[src/rtl/lsu_pkg.sv]
// Shared types and constants for the sub-word load/store controller.
// The build macro LSU_MISALIGN_TRAP_EN is consumed by lsu_subword_ctrl.
package lsu_pkg;

    localparam int LSU_ADDR_W = 32;
    localparam int LSU_DATA_W = 32;

    typedef enum logic [2:0] {
        IDLE   = 3'd0,
        LOAD   = 3'd1,
        RMW_RD = 3'd2,
        RMW_WR = 3'd3,
        WRITE  = 3'd4,
        RESP   = 3'd5
    } lsu_state_t;

    localparam logic [2:0] F3_B  = 3'b000;
    localparam logic [2:0] F3_H  = 3'b001;
    localparam logic [2:0] F3_W  = 3'b010;
    localparam logic [2:0] F3_BU = 3'b100;
    localparam logic [2:0] F3_HU = 3'b101;

    // Stores only have signed-width codes; loads add the unsigned variants.
    function automatic logic f3_legal(input logic we, input logic [2:0] f3);
        logic ok;
        ok = (f3 == F3_B) || (f3 == F3_H) || (f3 == F3_W);
        if (!we) begin
            ok = ok || (f3 == F3_BU) || (f3 == F3_HU);
        end
        return ok;
    endfunction

endpackage

[src/rtl/lsu_lane_align.sv]
// Combinational lane logic: extracts and extends load data, and merges
// byte/halfword store data into a fetched word.
module lsu_lane_align
    import lsu_pkg::*;
#(
    parameter int DATA_W = LSU_DATA_W
) (
    input  logic [DATA_W-1:0] i_word,
    input  logic [1:0]        i_off,
    input  logic [2:0]        i_funct3,
    input  logic [DATA_W-1:0] i_wdata,
    output logic [DATA_W-1:0] o_load,
    output logic [DATA_W-1:0] o_merge
);

    logic [7:0]  w_byte;
    logic [15:0] w_half;

    // Halfword lanes use only off[1]; misalignment is filtered upstream.
    assign w_byte = i_word[{i_off, 3'b000} +: 8];
    assign w_half = i_word[{i_off[1], 4'b0000} +: 16];

    always_comb begin
        o_load = '0;
        case (i_funct3)
            F3_B:    o_load = {{(DATA_W-8){w_byte[7]}}, w_byte};
            F3_BU:   o_load = {{(DATA_W-8){1'b0}}, w_byte};
            F3_H:    o_load = {{(DATA_W-16){w_half[15]}}, w_half};
            F3_HU:   o_load = {{(DATA_W-16){1'b0}}, w_half};
            F3_W:    o_load = i_word;
            default: o_load = '0;
        endcase
    end

    always_comb begin
        o_merge = i_word;
        case (i_funct3)
            F3_B:    o_merge[{i_off, 3'b000} +: 8]     = i_wdata[7:0];
            F3_H:    o_merge[{i_off[1], 4'b0000} +: 16] = i_wdata[15:0];
            default: o_merge = i_wdata;
        endcase
    end

endmodule

[src/rtl/lsu_subword_ctrl.sv]
// RV32I load/store controller in front of a word-only DataMem; SB/SH are
// read-modify-write. Define LSU_MISALIGN_TRAP_EN to trap misaligned H/W accesses.
module lsu_subword_ctrl
    import lsu_pkg::*;
#(
    parameter int ADDR_W = LSU_ADDR_W,
    parameter int DATA_W = LSU_DATA_W
) (
    input  logic              clk,
    input  logic              rst,
    input  logic              req_valid,
    output logic              req_ready,
    input  logic              req_we,
    input  logic [2:0]        req_funct3,
    input  logic [ADDR_W-1:0] req_addr,
    input  logic [DATA_W-1:0] req_wdata,
    output logic              resp_valid,
    output logic [DATA_W-1:0] resp_rdata,
    output logic              resp_err,
    output logic              mem_we,
    output logic [ADDR_W-1:0] mem_addr,
    output logic [DATA_W-1:0] mem_wdata,
    input  logic [DATA_W-1:0] mem_rdata,
    output logic [2:0]        o_dbg_state
);

    // Handshake: a request transfers on a rising edge where req_valid && req_ready;
    // req_ready is high only in IDLE, and resp_valid pulses for one cycle in RESP.

    lsu_state_t        r_state;
    lsu_state_t        w_next;
    logic [ADDR_W-1:0] r_addr;
    logic [1:0]        r_off;
    logic [2:0]        r_funct3;
    logic [DATA_W-1:0] r_wdata;
    logic [DATA_W-1:0] r_mem_wdata;
    logic [DATA_W-1:0] r_rdata;
    logic              r_err;

    logic              w_accept;
    logic              w_misalign;
    logic              w_bad;
    logic [DATA_W-1:0] w_load;
    logic [DATA_W-1:0] w_merge;

    assign w_accept = req_valid && (r_state == IDLE);

`ifdef LSU_MISALIGN_TRAP_EN
    always_comb begin
        w_misalign = 1'b0;
        case (req_funct3)
            F3_H, F3_HU: w_misalign = (req_addr[1:0] == 2'b11);
            F3_W:        w_misalign = (req_addr[1:0] != 2'b00);
            default:     w_misalign = 1'b0;
        endcase
    end
`else
    assign w_misalign = 1'b0;
`endif

    assign w_bad = !f3_legal(req_we, req_funct3) || w_misalign;

    lsu_lane_align #(.DATA_W(DATA_W)) u_lane (
        .i_word   (mem_rdata),
        .i_off    (r_off),
        .i_funct3 (r_funct3),
        .i_wdata  (r_wdata),
        .o_load   (w_load),
        .o_merge  (w_merge)
    );

    always_ff @(posedge clk or posedge rst) begin
        if (rst) begin
            r_state <= IDLE;
        end else begin
            r_state <= w_next;
        end
    end

    always_comb begin
        w_next = r_state;
        case (r_state)
            IDLE: begin
                if (req_valid) begin
                    if (w_bad)                    w_next = RESP;
                    else if (!req_we)             w_next = LOAD;
                    else if (req_funct3 == F3_W)  w_next = WRITE;
                    else                          w_next = RMW_RD;
                end
            end
            LOAD:    w_next = RESP;
            RMW_RD:  w_next = RMW_WR;
            RMW_WR:  w_next = RESP;
            WRITE:   w_next = RESP;
            RESP:    w_next = IDLE;
            default: w_next = IDLE;
        endcase
    end

    // The merge is folded into the RMW_RD capture, so RMW_WR drives a register.
    always_ff @(posedge clk or posedge rst) begin
        if (rst) begin
            r_addr      <= '0;
            r_off       <= '0;
            r_funct3    <= '0;
            r_wdata     <= '0;
            r_mem_wdata <= '0;
            r_rdata     <= '0;
            r_err       <= 1'b0;
        end else begin
            case (r_state)
                IDLE: begin
                    if (w_accept) begin
                        r_addr      <= {req_addr[ADDR_W-1:2], 2'b00};
                        r_off       <= req_addr[1:0];
                        r_funct3    <= req_funct3;
                        r_wdata     <= req_wdata;
                        r_mem_wdata <= req_wdata;
                        if (w_bad) begin
                            r_rdata <= '0;
                            r_err   <= 1'b1;
                        end
                    end
                end
                LOAD: begin
                    r_rdata <= w_load;
                    r_err   <= 1'b0;
                end
                RMW_RD: r_mem_wdata <= w_merge;
                RMW_WR, WRITE: begin
                    r_rdata <= '0;
                    r_err   <= 1'b0;
                end
                default: ;
            endcase
        end
    end

    assign req_ready   = (r_state == IDLE);
    assign resp_valid  = (r_state == RESP);
    assign resp_rdata  = r_rdata;
    assign resp_err    = r_err;
    assign mem_we      = (r_state == WRITE) || (r_state == RMW_WR);
    assign mem_addr    = r_addr;
    assign mem_wdata   = r_mem_wdata;
    assign o_dbg_state = r_state;

endmodule

[config.mk]
export PLATFORM = asap7
export DESIGN_NAME = lsu_subword_ctrl
export DESIGN_NICKNAME = d
export VERILOG_FILES = /design/src/rtl/lsu_pkg.sv /design/src/rtl/lsu_lane_align.sv /design/src/rtl/lsu_subword_ctrl.sv
export SDC_FILE = /design/constraint.sdc
export NUM_CORES = 1
export LEC_CHECK = 0
export ABC_AREA = 1
export BUFFER_PORTS_ARGS = -buffer_cell BUFx4_ASAP7_75t_R
export CORE_MARGIN = 1
export CORE_UTILIZATION = 39
export CORNER = BC
export DETAILED_ROUTE_END_ITERATION = 8
export PLACE_DENSITY = 0.69
export SYNTH_ARGS = -nofsm -noshare
export SYNTH_HDL_FRONTEND = slang
export SYNTH_SLANG_ARGS = --single-unit
[constraint.sdc]
# times in ps, capacitances in fF
create_clock -name clk -period 540 [get_ports clk]
set_clock_uncertainty 20 [all_clocks]
set_input_delay 27 -clock clk [delete_from_list [all_inputs] [get_ports clk]]
set_output_delay 27 -clock clk [all_outputs]
set_load 5 [all_outputs]
==> results of run 1 <==
-- timing repair --
| action | CTS | global route |
|---|---|---|
| setup endpoints to repair | 0 | 0 |
| endpoints found under the hold margin | 189 | 27 |
| resized for setup | 0 | 0 |
| hold buffers | 303 | 27 |
-- power by group through the flow --
stage / Clock, W / Sequential, W / Combinational (W)
final: 0.000415 / 0.000709 / 0.00183
after global routing: 0.000428 / 0.000717 / 0.00190
after CTS: 0.000416 / 0.000707 / 0.00181
after detailed placement: 0 / 0.000714 / 0.00166
after global placement: 0 / 0.000713 / 0.00165
after floorplan: 0 / 0.000692 / 0.00135
-- area by class of cell --
type / count / area (sq um)
sequential: 135 / 51.18
tie: 137 / 5.992
timing repair buffer: 548 / 46.50
multi-input combinational: 688 / 69.31
clock buffer: 19 / 3.776
tap: 136 / 3.966
fill: 1699 / 147.6
inverter: 165 / 7.334
clock inverter: 13 / 3.397
-- worst min path at each step --
stage | startpoint | endpoint | cells past startpoint
6_report | rst | o_dbg_state[0]$_DFFE_PP0P_ | 5
2_1_floorplan | req_funct3[1] | r_funct3[1]$_DFFE_PP0P_ | 1
5_1_grt | req_funct3[1] | r_funct3[1]$_DFFE_PP0P_ | 5
3_5_place_dp | r_wdata[30]$_DFFE_PP0P_ | r_wdata[30]$_DFFE_PP0P_ | 1
3_3_place_gp | r_wdata[29]$_DFFE_PP0P_ | r_wdata[29]$_DFFE_PP0P_ | 1
4_1_cts | req_addr[28] | mem_addr[28]$_DFFE_PP0P_ | 5
-- routing by layer --
layer / global-route usage / up-vias / wire length [microns] / part of all wire
M6: 0 / 0 / 0 / 0
M2: 0.2503 / 6377 / 1377 / 0.36
M1: - / 4471 / - / -
M3: 0.2224 / 780 / 1896 / 0.50
M7: 0 / - / 0 / 0
M5: 0.01893 / 0 / 71 / 0.019
M4: 0.04300 / 96 / 475 / 0.12
-- cells by family (layout without fill, tap and decap cells) --
logic type,after synthesis,in the layout,synth area share
AND/OR/NAND/NOR,390,390,0.2601
AO/OA/AOI/OAI,298,298,0.2589
buffers and inverters,236,745,0.09707
flip-flops,135,135,0.3833
other,2,137,0.0006552
-- worst max-delay path: cells and delay by family (launching register included) --
| kind | cells | cell delay, ps |
|---|---|---|
| flops | 1 | 59 |
| compound gates | 2 | 27 |
| buf+inv | 2 | 58 |
| simple gates | 3 | 165 |
-- sequential cells by signal (all words and copies together) (netlist names) --
signal	flops
mem_addr	30
resp_err	1
mem_wdata	32
r_funct3	3
r_wdata	32
o_dbg_state	3
resp_rdata	32
r_off	2
-- per-stage QoR --
step                      worst slack, ps  instances  power [W]
final                               184.9       1841   0.002949
after global routing                177.3       1841   0.003042
after CTS                           188.8       1814   0.002930
after detailed placement            197.4       1479   0.002373
after global placement              199.6       1477   0.002361
after floorplan                     241.3       1196   0.002042
-- Yosys cell counts, drive strengths merged, types with 4 or more instances --
| master | number | area share |
|---|---|---|
| BUF | 71 | 0.042 |
| AOI21 | 51 | 0.045 |
| NOR3 | 4 | 0.0048 |
| AND2 | 21 | 0.014 |
| NOR2 | 158 | 0.10 |
| INV | 165 | 0.055 |
| AO21 | 67 | 0.044 |
| NAND2 | 170 | 0.11 |
| AND3 | 34 | 0.022 |
| OA21 | 28 | 0.021 |
| AOI211 | 25 | 0.033 |
| OAI22 | 24 | 0.026 |
| OAI21 | 101 | 0.088 |
| DFFASRHQN | 135 | 0.38 |
==> flow_summary.yaml, run 1 <==
global_route:
  grt_pass1_wl_mm: 5.771
  grt_max_degree: 65
  overflow: 0
  grt_usage: 0.1097
  grt_pass1_vias: 11114
clock_network:
  htreeDepth: 4
  clk_path_buf_depth: 2
  cts_sinks: 135
  clk_latency_ps: 64
  clock-root-buffer: "BUFx4"
  clk_pin_slew_ps: 14
  post-cts-setup-buffers: 0
  cts_buffers: 17
  cts_tree: "built"
critical_path:
  critPathArrivalTime_ps: 383
  startpoint_type: "flip-flop"
  worst_setup_path_end_kind: "flip-flop"
  worst_ep_required_time_ps: 568
  worstSetupPathType: "reg2reg"
  path_max_fanout: 33
  crit_path_top_delay_cell: "AND2x2"
  cp-endpoint: "mem_wdata[31]$_DFFE_PP0P_"
  timing.rr.start: "r_funct3[1]$_DFFE_PP0P_"
  reg2reg_slack_ps: 185
  slowest_delay_ps: 79
  r2r_cells: 7
  crit_start: "r_funct3[1]$_DFFE_PP0P_"
  r2r_end: "mem_wdata[31]$_DFFE_PP0P_"
  crit_chain: "AND2x2, NAND2x2, BUFx3, OAI22x1, OAI21x1, NAND2x1, BUFx2"
hold_path:
  min_path_type: "in2async"
timing:
  slew_headroom: 0.3495
  setup_violations: 0
  min_period_over_period: 0.6576
  fin_crit_ps: 355.1
  slew_viol_final: 0
  worst_pin_slew_ps: 208.1
  clock.fmax_ghz: 2.816
  rsz0062_at_grt: "false"
  fin_setup_tns_ps: 0
  hold_violations: 0
  whs_ps: 2.261
drt:
  vias: 11724
  routedWlPerCell_microns: 2.075
  first_pass_iters: 4
  antenna_left: 0
  drc: 0
  drtIter0Drc: 232
  wl_mm: 3.820
  drt-vias-per-instance: 6.368
floorplanning:
  core.rowCount: 68
  die_w_microns: 20.50
  die_y_microns: 20.50
  initial_core_util: 0.3938
  io_pins: 206
  core-area_sq_um: 339.1
  dieArea_sq_um: 420.4
final_layout:
  mostFrequentLayoutCell: "BUFx2"
  final_area_sq_um: 191.5
  drive_gt1_frac: 0.3771
  diodes: 0
  nNetsFinal: 1795
  layout_common_cells: "BUFx2 (330), BUFx4 (204), NAND2x1 (167), INVx1 (158), NOR2x1 (157)"
  fin_util: 0.5646
  syn_to_final_growth_pct: 43.38
logic_synthesis:
  synth_cells: 1061
  synthArstFlopShare: 1.000
  synthFlopType: "DFFASRHQNx1"
  ys_types: 28
  syn_area_per_cell_sq_um: 0.1258
  ys_seq_area_frac: 0.3833
  ys_seq_elements: 135
  ys_warn_count: 1
  syn_area_sq_um: 133.5
placement:
  dpl_cell_area_sq_um: 160.2
  io_buffers: 203
  hpwl_mm: 2.536
  routabilityCongestion: 0.5813
power_and_ir_drop:
  pwr-share-comb: 0.619
  p_per_area_mw_per_mm2: 15400
  p_int_w: 0.001539
  power_frac_seq: 0.240
  swShare: 0.4780
  p_sw_w: 0.001410
  cellLeakagePower_nw: 96.90
  clkPwrFrac: 0.141
  ir_worst_vdd_v: 0.004770
run_status:
  outcome: "complete, no violations"
flow_run:
  drv_cap: 0
Power figures use the tool's default switching activity.
==> inputs of run 2 (changes only) <==
--- a/config.mk
+++ b/config.mk
@@ -11,7 +11,7 @@
 export CORE_UTILIZATION = 39
 export CORNER = BC
 export DETAILED_ROUTE_END_ITERATION = 8
-export PLACE_DENSITY = 0.69
+export PLACE_DENSITY = 0.71
 export SYNTH_ARGS = -nofsm -noshare
 export SYNTH_HDL_FRONTEND = slang
 export SYNTH_SLANG_ARGS = --single-unit
==> constraint.sdc (replaced) <==
# times in ps, capacitances in fF
create_clock -name clk -period 314 [get_ports clk]
set_clock_uncertainty 20 [all_clocks]
set_input_delay 15.7 -clock clk [delete_from_list [all_inputs] [get_ports clk]]
set_output_delay 15.7 -clock clk [all_outputs]
set_load 5 [all_outputs]
==> run 2 against run 1 <==
Effect of this change:
- combinational power grew 83%
- sequential share of layout area is 1.2 points lower
- die area stayed put
- core utilization increased by 2.8 points
- routed wire length is 6.4% higher
- final cell count grew 7.8%
- register-to-register slack lost 160 ps
- design area grew 4.9%
- largest power group unchanged
==> flow_summary.yaml, run 2 (same netlist as run 1, synthesis figures left out) <==
run_status:
  outcome: "complete, no violations"
drt:
  drtIter0Drc: 278
  first_pass_iters: 4
  m4_length_microns: 519
  drt-vias-per-instance: 6.426
  antenna_left: 0
  wirelength_m2_mm: 1.388
  wl_mm: 4.065
  vias: 12756
  wl_m3_mm: 2.051
  drc: 0
  dr.max_layer_used: "M6"
  routedWlPerCell_microns: 2.048
flow_run:
  drv_cap: 0
final_layout:
  fin_util: 0.5923
  diodes: 0
  fillers: 1635
  mostFrequentLayoutCell: "BUFx2"
  nNetsFinal: 1939
  post_layout_nonfiller_instances: 1985
  drive_gt1_frac: 0.4256
  layout_common_cells: "BUFx2 (464), BUFx4 (204), NAND2x1 (167), INVx1 (158), NOR2x1 (157)"
  syn_to_final_growth_pct: 50.40
hold_path:
  min_path_type: "in2reg"
critical_path:
  crit_path_top_delay_cell: "NOR3x1"
  worstSetupPathType: "reg2reg"
  worst_setup_path_end_kind: "flip-flop"
  cpLargestDelayFamily: "simple AND/OR/NAND/NOR gates"
  path_max_fanout: 38
  worst_ep_required_time_ps: 352
  startpoint_type: "flip-flop"
  path_buf_inv: 4
  cp_common_cell: "BUFx2"
  slowest_delay_ps: 64
  critPathArrivalTime_ps: 324
  crit_chain: "BUFx6f, NOR3x1, NAND2x1, OAI21x1, BUFx2, OAI21x1, BUFx2, NAND2x1, BUFx2"
timing:
  min_period_over_period: 0.9130
  worst_pin_slew_ps: 159.3
  hold_violations: 0
  whs_ps: 0.7153
  setup_violations: 0
  rsz0062_at_grt: "false"
  fin_setup_tns_ps: 0
  slew_headroom: 0.5023
  clock.fmax_ghz: 3.488
  slew_viol_final: 0
  fin_crit_ps: 286.7
global_route:
  grt_max_degree: 76
  grt_pass1_wl_mm: 5.720
  grt_pass1_vias: 11021
  grt_usage: 0.1087
  overflow: 0
power_and_ir_drop:
  ir_worst_vdd_v: 0.008597
  p_per_area_mw_per_mm2: 26060
  cellLeakagePower_nw: 104.2
  power_w: 0.005234
clock_network:
  clk_latency_ps: 63
  cts_buffers: 17
  clk_path_buf_depth: 2
  cts_sinks: 135
  cts_resized: 0
  cts_tree: "built"
  clock-root-buffer: "BUFx4"
  clk_pin_slew_ps: 13
  htreeDepth: 4
placement:
  hpwl_mm: 2.579
  routabilityCongestion: 0.6002
  dpl.cell_count: 1490
  io_buffers: 203
floorplanning:
  dieArea_sq_um: 420.4
  initial_core_util: 0.3938
  die_w_microns: 20.50
  die_y_microns: 20.50
  core-area_sq_um: 339.1
  core.rowCount: 68
  io_pins: 206
[run 2: cell count changes in the layout (fill, tap and decap cells not counted), sizes merged]
cell / before / now
BUF: 567 / 711
CKINVDC: 9 / 5
INV: 169 / 173
[run 2: final cells by class]
cell class | count | area, sq um | area share
Sequential cell | 135 | 51.18 | 0.2548
Multi-Input combinational cell | 688 | 69.31 | 0.3451
Timing Repair Buffer | 692 | 57.04 | 0.2840
Tap cell | 136 | 3.966 | 0.01975
Clock inverter | 13 | 2.391 | 0.01191
Inverter | 165 | 7.334 | 0.03652
Clock buffer | 19 | 3.616 | 0.01800
Tie cell | 137 | 5.992 | 0.02984
[run 2: worst paths after layout]
kind | start | cells past startpoint | slack (ps) | endpoint
worst max-delay path | r_off[1]$_DFFE_PP0P_ | 9 | 27 | resp_rdata[12]$_DFFE_PP0P_
worst min-delay path | mem_rdata[0] | 7 | 0.7 | resp_rdata[0]$_DFFE_PP0P_
worst max register to register | r_off[1]$_DFFE_PP0P_ | 9 | 27 | resp_rdata[12]$_DFFE_PP0P_
worst min register to register | resp_err$_DFFE_PP0P_ | 2 | 29 | resp_err$_DFFE_PP0P_
max in group asynchronous | rst | 7 | 178 | r_wdata[10]$_DFFE_PP0P_
min in group asynchronous | rst | 6 | 7 | mem_wdata[23]$_DFFE_PP0P_
[run 2: where the power goes]
| part | switching (W) | leakage [nW] | internal (W) |
|---|---|---|---|
| clock | 0.000321 | 4.48 | 0.000352 |
| combinational | 0.00193 | 84.7 | 0.00141 |
| sequential | 0.000228 | 15.0 | 0.000997 |
[run 2: timing repair]
action	4_1_cts	5_1_grt
endpoints found under the setup margin	0	0
hold buffers	305	158
hold endpoints to repair	199	151
setup buffers	0	0
[run 2: layer usage]
layer  vias up  global-route usage
M1        4759                   -
M2        6916              0.2480
M7           -                   0
M5           2             0.02128
M3         957              0.2206
M4         122             0.04018
M6           0                   0
[run 2: stage by stage]
| stage | setup WS, ps | instance area (sq um) |
|---|---|---|
| floorplan | 26.60 | 139.4 |
| global placement | 46.31 | 161.1 |
| detailed placement | 43.18 | 161.1 |
| CTS | 40.13 | 189.3 |
| global route | 18.54 | 200.8 |
| finish | 27.31 | 200.8 |
[run 2: tightest hold or removal path: stages]
cell and delay (ps):
BUFx2 11, BUFx4 17, BUFx2 14, INVx1 14
OAI21x1 9, OAI21x1 8, NAND2x1 6
==> inputs of run 3 (changes only) <==
--- a/config.mk
+++ b/config.mk
@@ -7,11 +7,12 @@
 export LEC_CHECK = 0
 export ABC_AREA = 1
 export BUFFER_PORTS_ARGS = -buffer_cell BUFx4_ASAP7_75t_R
+export CORE_ASPECT_RATIO = 1.5
 export CORE_MARGIN = 1
 export CORE_UTILIZATION = 39
 export CORNER = BC
 export DETAILED_ROUTE_END_ITERATION = 8
-export PLACE_DENSITY = 0.71
+export PLACE_DENSITY = 0.69
 export SYNTH_ARGS = -nofsm -noshare
 export SYNTH_HDL_FRONTEND = slang
 export SYNTH_SLANG_ARGS = --single-unit
==> constraint.sdc (replaced) <==
# times in ps, capacitances in fF
create_clock -name clk -period 340 [get_ports clk]
set_clock_uncertainty 20 [all_clocks]
set_input_delay 17 -clock clk [delete_from_list [all_inputs] [get_ports clk]]
set_output_delay 17 -clock clk [all_outputs]
set_load 5 [all_outputs]
==> run 3 against run 2 <==
Effect of this change:
- the flow now finishes with violations (negative hold slack)
- combinational power down 10%
- die area up 0.36%
- clock power up 21%
- total power down 5.5%
- non-clock buffer count down 88
- routed wire length down 1.7%
- critical path depth down 2
- global-route usage up 0.16 points
- critical path type unchanged
- critical endpoint is now mem_wdata[21]$_DFFE_PP0P_
==> flow_summary.yaml, run 3 (same netlist as run 1, synthesis figures left out) <==
timing:
  fin_crit_ps: 321.9
  slew_viol_final: 0
  slew_headroom: 0.4528
  hold_violations: 6
  setup_violations: 0
  rsz0062_at_grt: "false"
  fin_setup_tns_ps: 0
  min_period_over_period: 0.9469
  whs_ps: -1.954
  worst_pin_slew_ps: 175.1
  clock.fmax_ghz: 3.106
global_route:
  grt_max_degree: 76
  grt_pass1_vias: 11081
  overflow: 0
  grt_pass1_wl_mm: 5.885
  grt_usage: 0.1103
floorplanning:
  die_y_microns: 24.66
  io_pins: 206
  core.rowCount: 83
  die_w_microns: 17.11
  core-area_sq_um: 337.6
  dieArea_sq_um: 421.9
  initial_core_util: 0.3955
final_layout:
  final_area_sq_um: 196.0
  drive_gt1_frac: 0.3966
  mostFrequentLayoutCell: "BUFx2"
  diodes: 0
  multiInputGateArea_sq_um: 69.31
  post_layout_nonfiller_instances: 1926
  layout_common_cells: "BUFx2 (381), BUFx4 (203), NAND2x1 (167), INVx1 (158), NOR2x1 (157)"
  fillers: 1710
  syn_to_final_growth_pct: 46.82
  nNetsFinal: 1851
  seq_area_sq_um: 51.18
  fin_util: 0.5806
power_and_ir_drop:
  p_sw_w: 0.002273
  p_per_area_mw_per_mm2: 25220
  clkPwrFrac: 0.165
  power_w: 0.004944
  cellLeakagePower_nw: 101.6
  p_int_w: 0.002672
  swShare: 0.4596
  pwr-share-comb: 0.606
  power_frac_seq: 0.229
  ir_worst_vdd_v: 0.009128
placement:
  routabilityCongestion: 0.5753
  dpl.cell_count: 1515
  hpwl_mm: 2.660
  dpl_cell_area_sq_um: 161.6
  io_buffers: 203
drt:
  vias: 12054
  routedWlPerCell_microns: 2.074
  first_pass_iters: 4
  wl_m3_mm: 2.136
  drtIter0Drc: 217
  drt-vias-per-instance: 6.259
  m4_length_microns: 469
  drc: 0
  antenna_left: 0
  wirelength_m2_mm: 1.304
  wl_mm: 3.995
critical_path:
  path_max_fanout: 64
  crit_chain: "BUFx6f, NOR2x1, NOR2x1, AOI211x1, OAI21x1, NAND2x1, BUFx2"
  reg2reg_slack_ps: 18
  crit_start: "r_off[1]$_DFFE_PP0P_"
  worst_setup_path_end_kind: "flip-flop"
  timing.rr.start: "r_off[1]$_DFFE_PP0P_"
  startpoint_type: "flip-flop"
  critPathArrivalTime_ps: 356
  cp-endpoint: "mem_wdata[21]$_DFFE_PP0P_"
  r2r_cells: 7
  r2r_end: "mem_wdata[21]$_DFFE_PP0P_"
  crit_path_top_delay_cell: "NOR2x1"
  slowest_delay_ps: 97
  worst_ep_required_time_ps: 374
  worstSetupPathType: "reg2reg"
  cp_common_cell: "NOR2x1"
run_status:
  outcome: "complete, but fails checks"
  violations: "negative hold slack"
clock_network:
  cts_hold_buf: 311
  cts_tree: "built"
  cts_resized: 0
  clock-root-buffer: "BUFx8"
  clk_latency_ps: 63
  clk_path_buf_depth: 2
  clk_pin_slew_ps: 11
  htreeDepth: 4
  cts_sinks: 135
  cts_buffers: 17
  post-cts-setup-buffers: 0
flow_run:
  drv_cap: 0
hold_path:
  min_path_type: "in2async"
## run 3: cell type report
cell class,instances,share of cell area
repair buffers,604,0.2581
flip-flops and latches,135,0.2610
clock buffers,21,0.03012
multi-input cells,688,0.3536
clock inverters,10,0.004462
tie cells,137,0.03057
inverters,165,0.03741
well taps,166,0.02469
## run 3: worst min path at each step
stage                              from                          to  slack (ps)  depth (start not counted)
after floorplan           req_funct3[1]     r_funct3[1]$_DFFE_PP0P_       -0.08                          1
after global placement              rst     mem_addr[2]$_DFFE_PP0P_          17                          2
after detailed placement   req_addr[16]    mem_addr[16]$_DFFE_PP0P_          17                          2
after CTS                 mem_rdata[28]  resp_rdata[28]$_DFFE_PP0P_         -24                          5
after global routing       req_addr[29]    mem_addr[29]$_DFFE_PP0P_       -0.07                          6
final                               rst     r_wdata[11]$_DFFE_PP0P_          -2                          6
## run 3: metal layers
layer,part of all wire,GRT usage
M5,0.021,0.02290
M2,0.33,0.2316
M3,0.53,0.2403
M7,0,0
M6,0,0
M4,0.12,0.03988
## run 3: critical path, delay by kind of cell, from the launching register on
family,cells,cell delay (ps)
buffers and inverters,2,40
and+or+nand+nor,3,125
DFF,1,45
AOI/OAI and AO/OA,2,32
## run 3: stage by stage
stage / hold slack [ps] / setup WS, ps
after floorplan: -0.08088 / 51.30
after global placement: 17.14 / 74.02
after detailed placement: 17.49 / 71.05
after CTS: -24.07 / 43.95
after global routing: -0.07043 / 31.95
final: -1.954 / 18.05
## run 3: power groups by stage
stage               Clock [W]  Combinational, W  Sequential, W
floorplan                   0           0.00214        0.00110
global placement            0           0.00263        0.00113
detailed placement          0           0.00265        0.00113
CTS                  0.000817           0.00295        0.00113
global route         0.000841           0.00310        0.00115
finish               0.000816           0.00299        0.00113
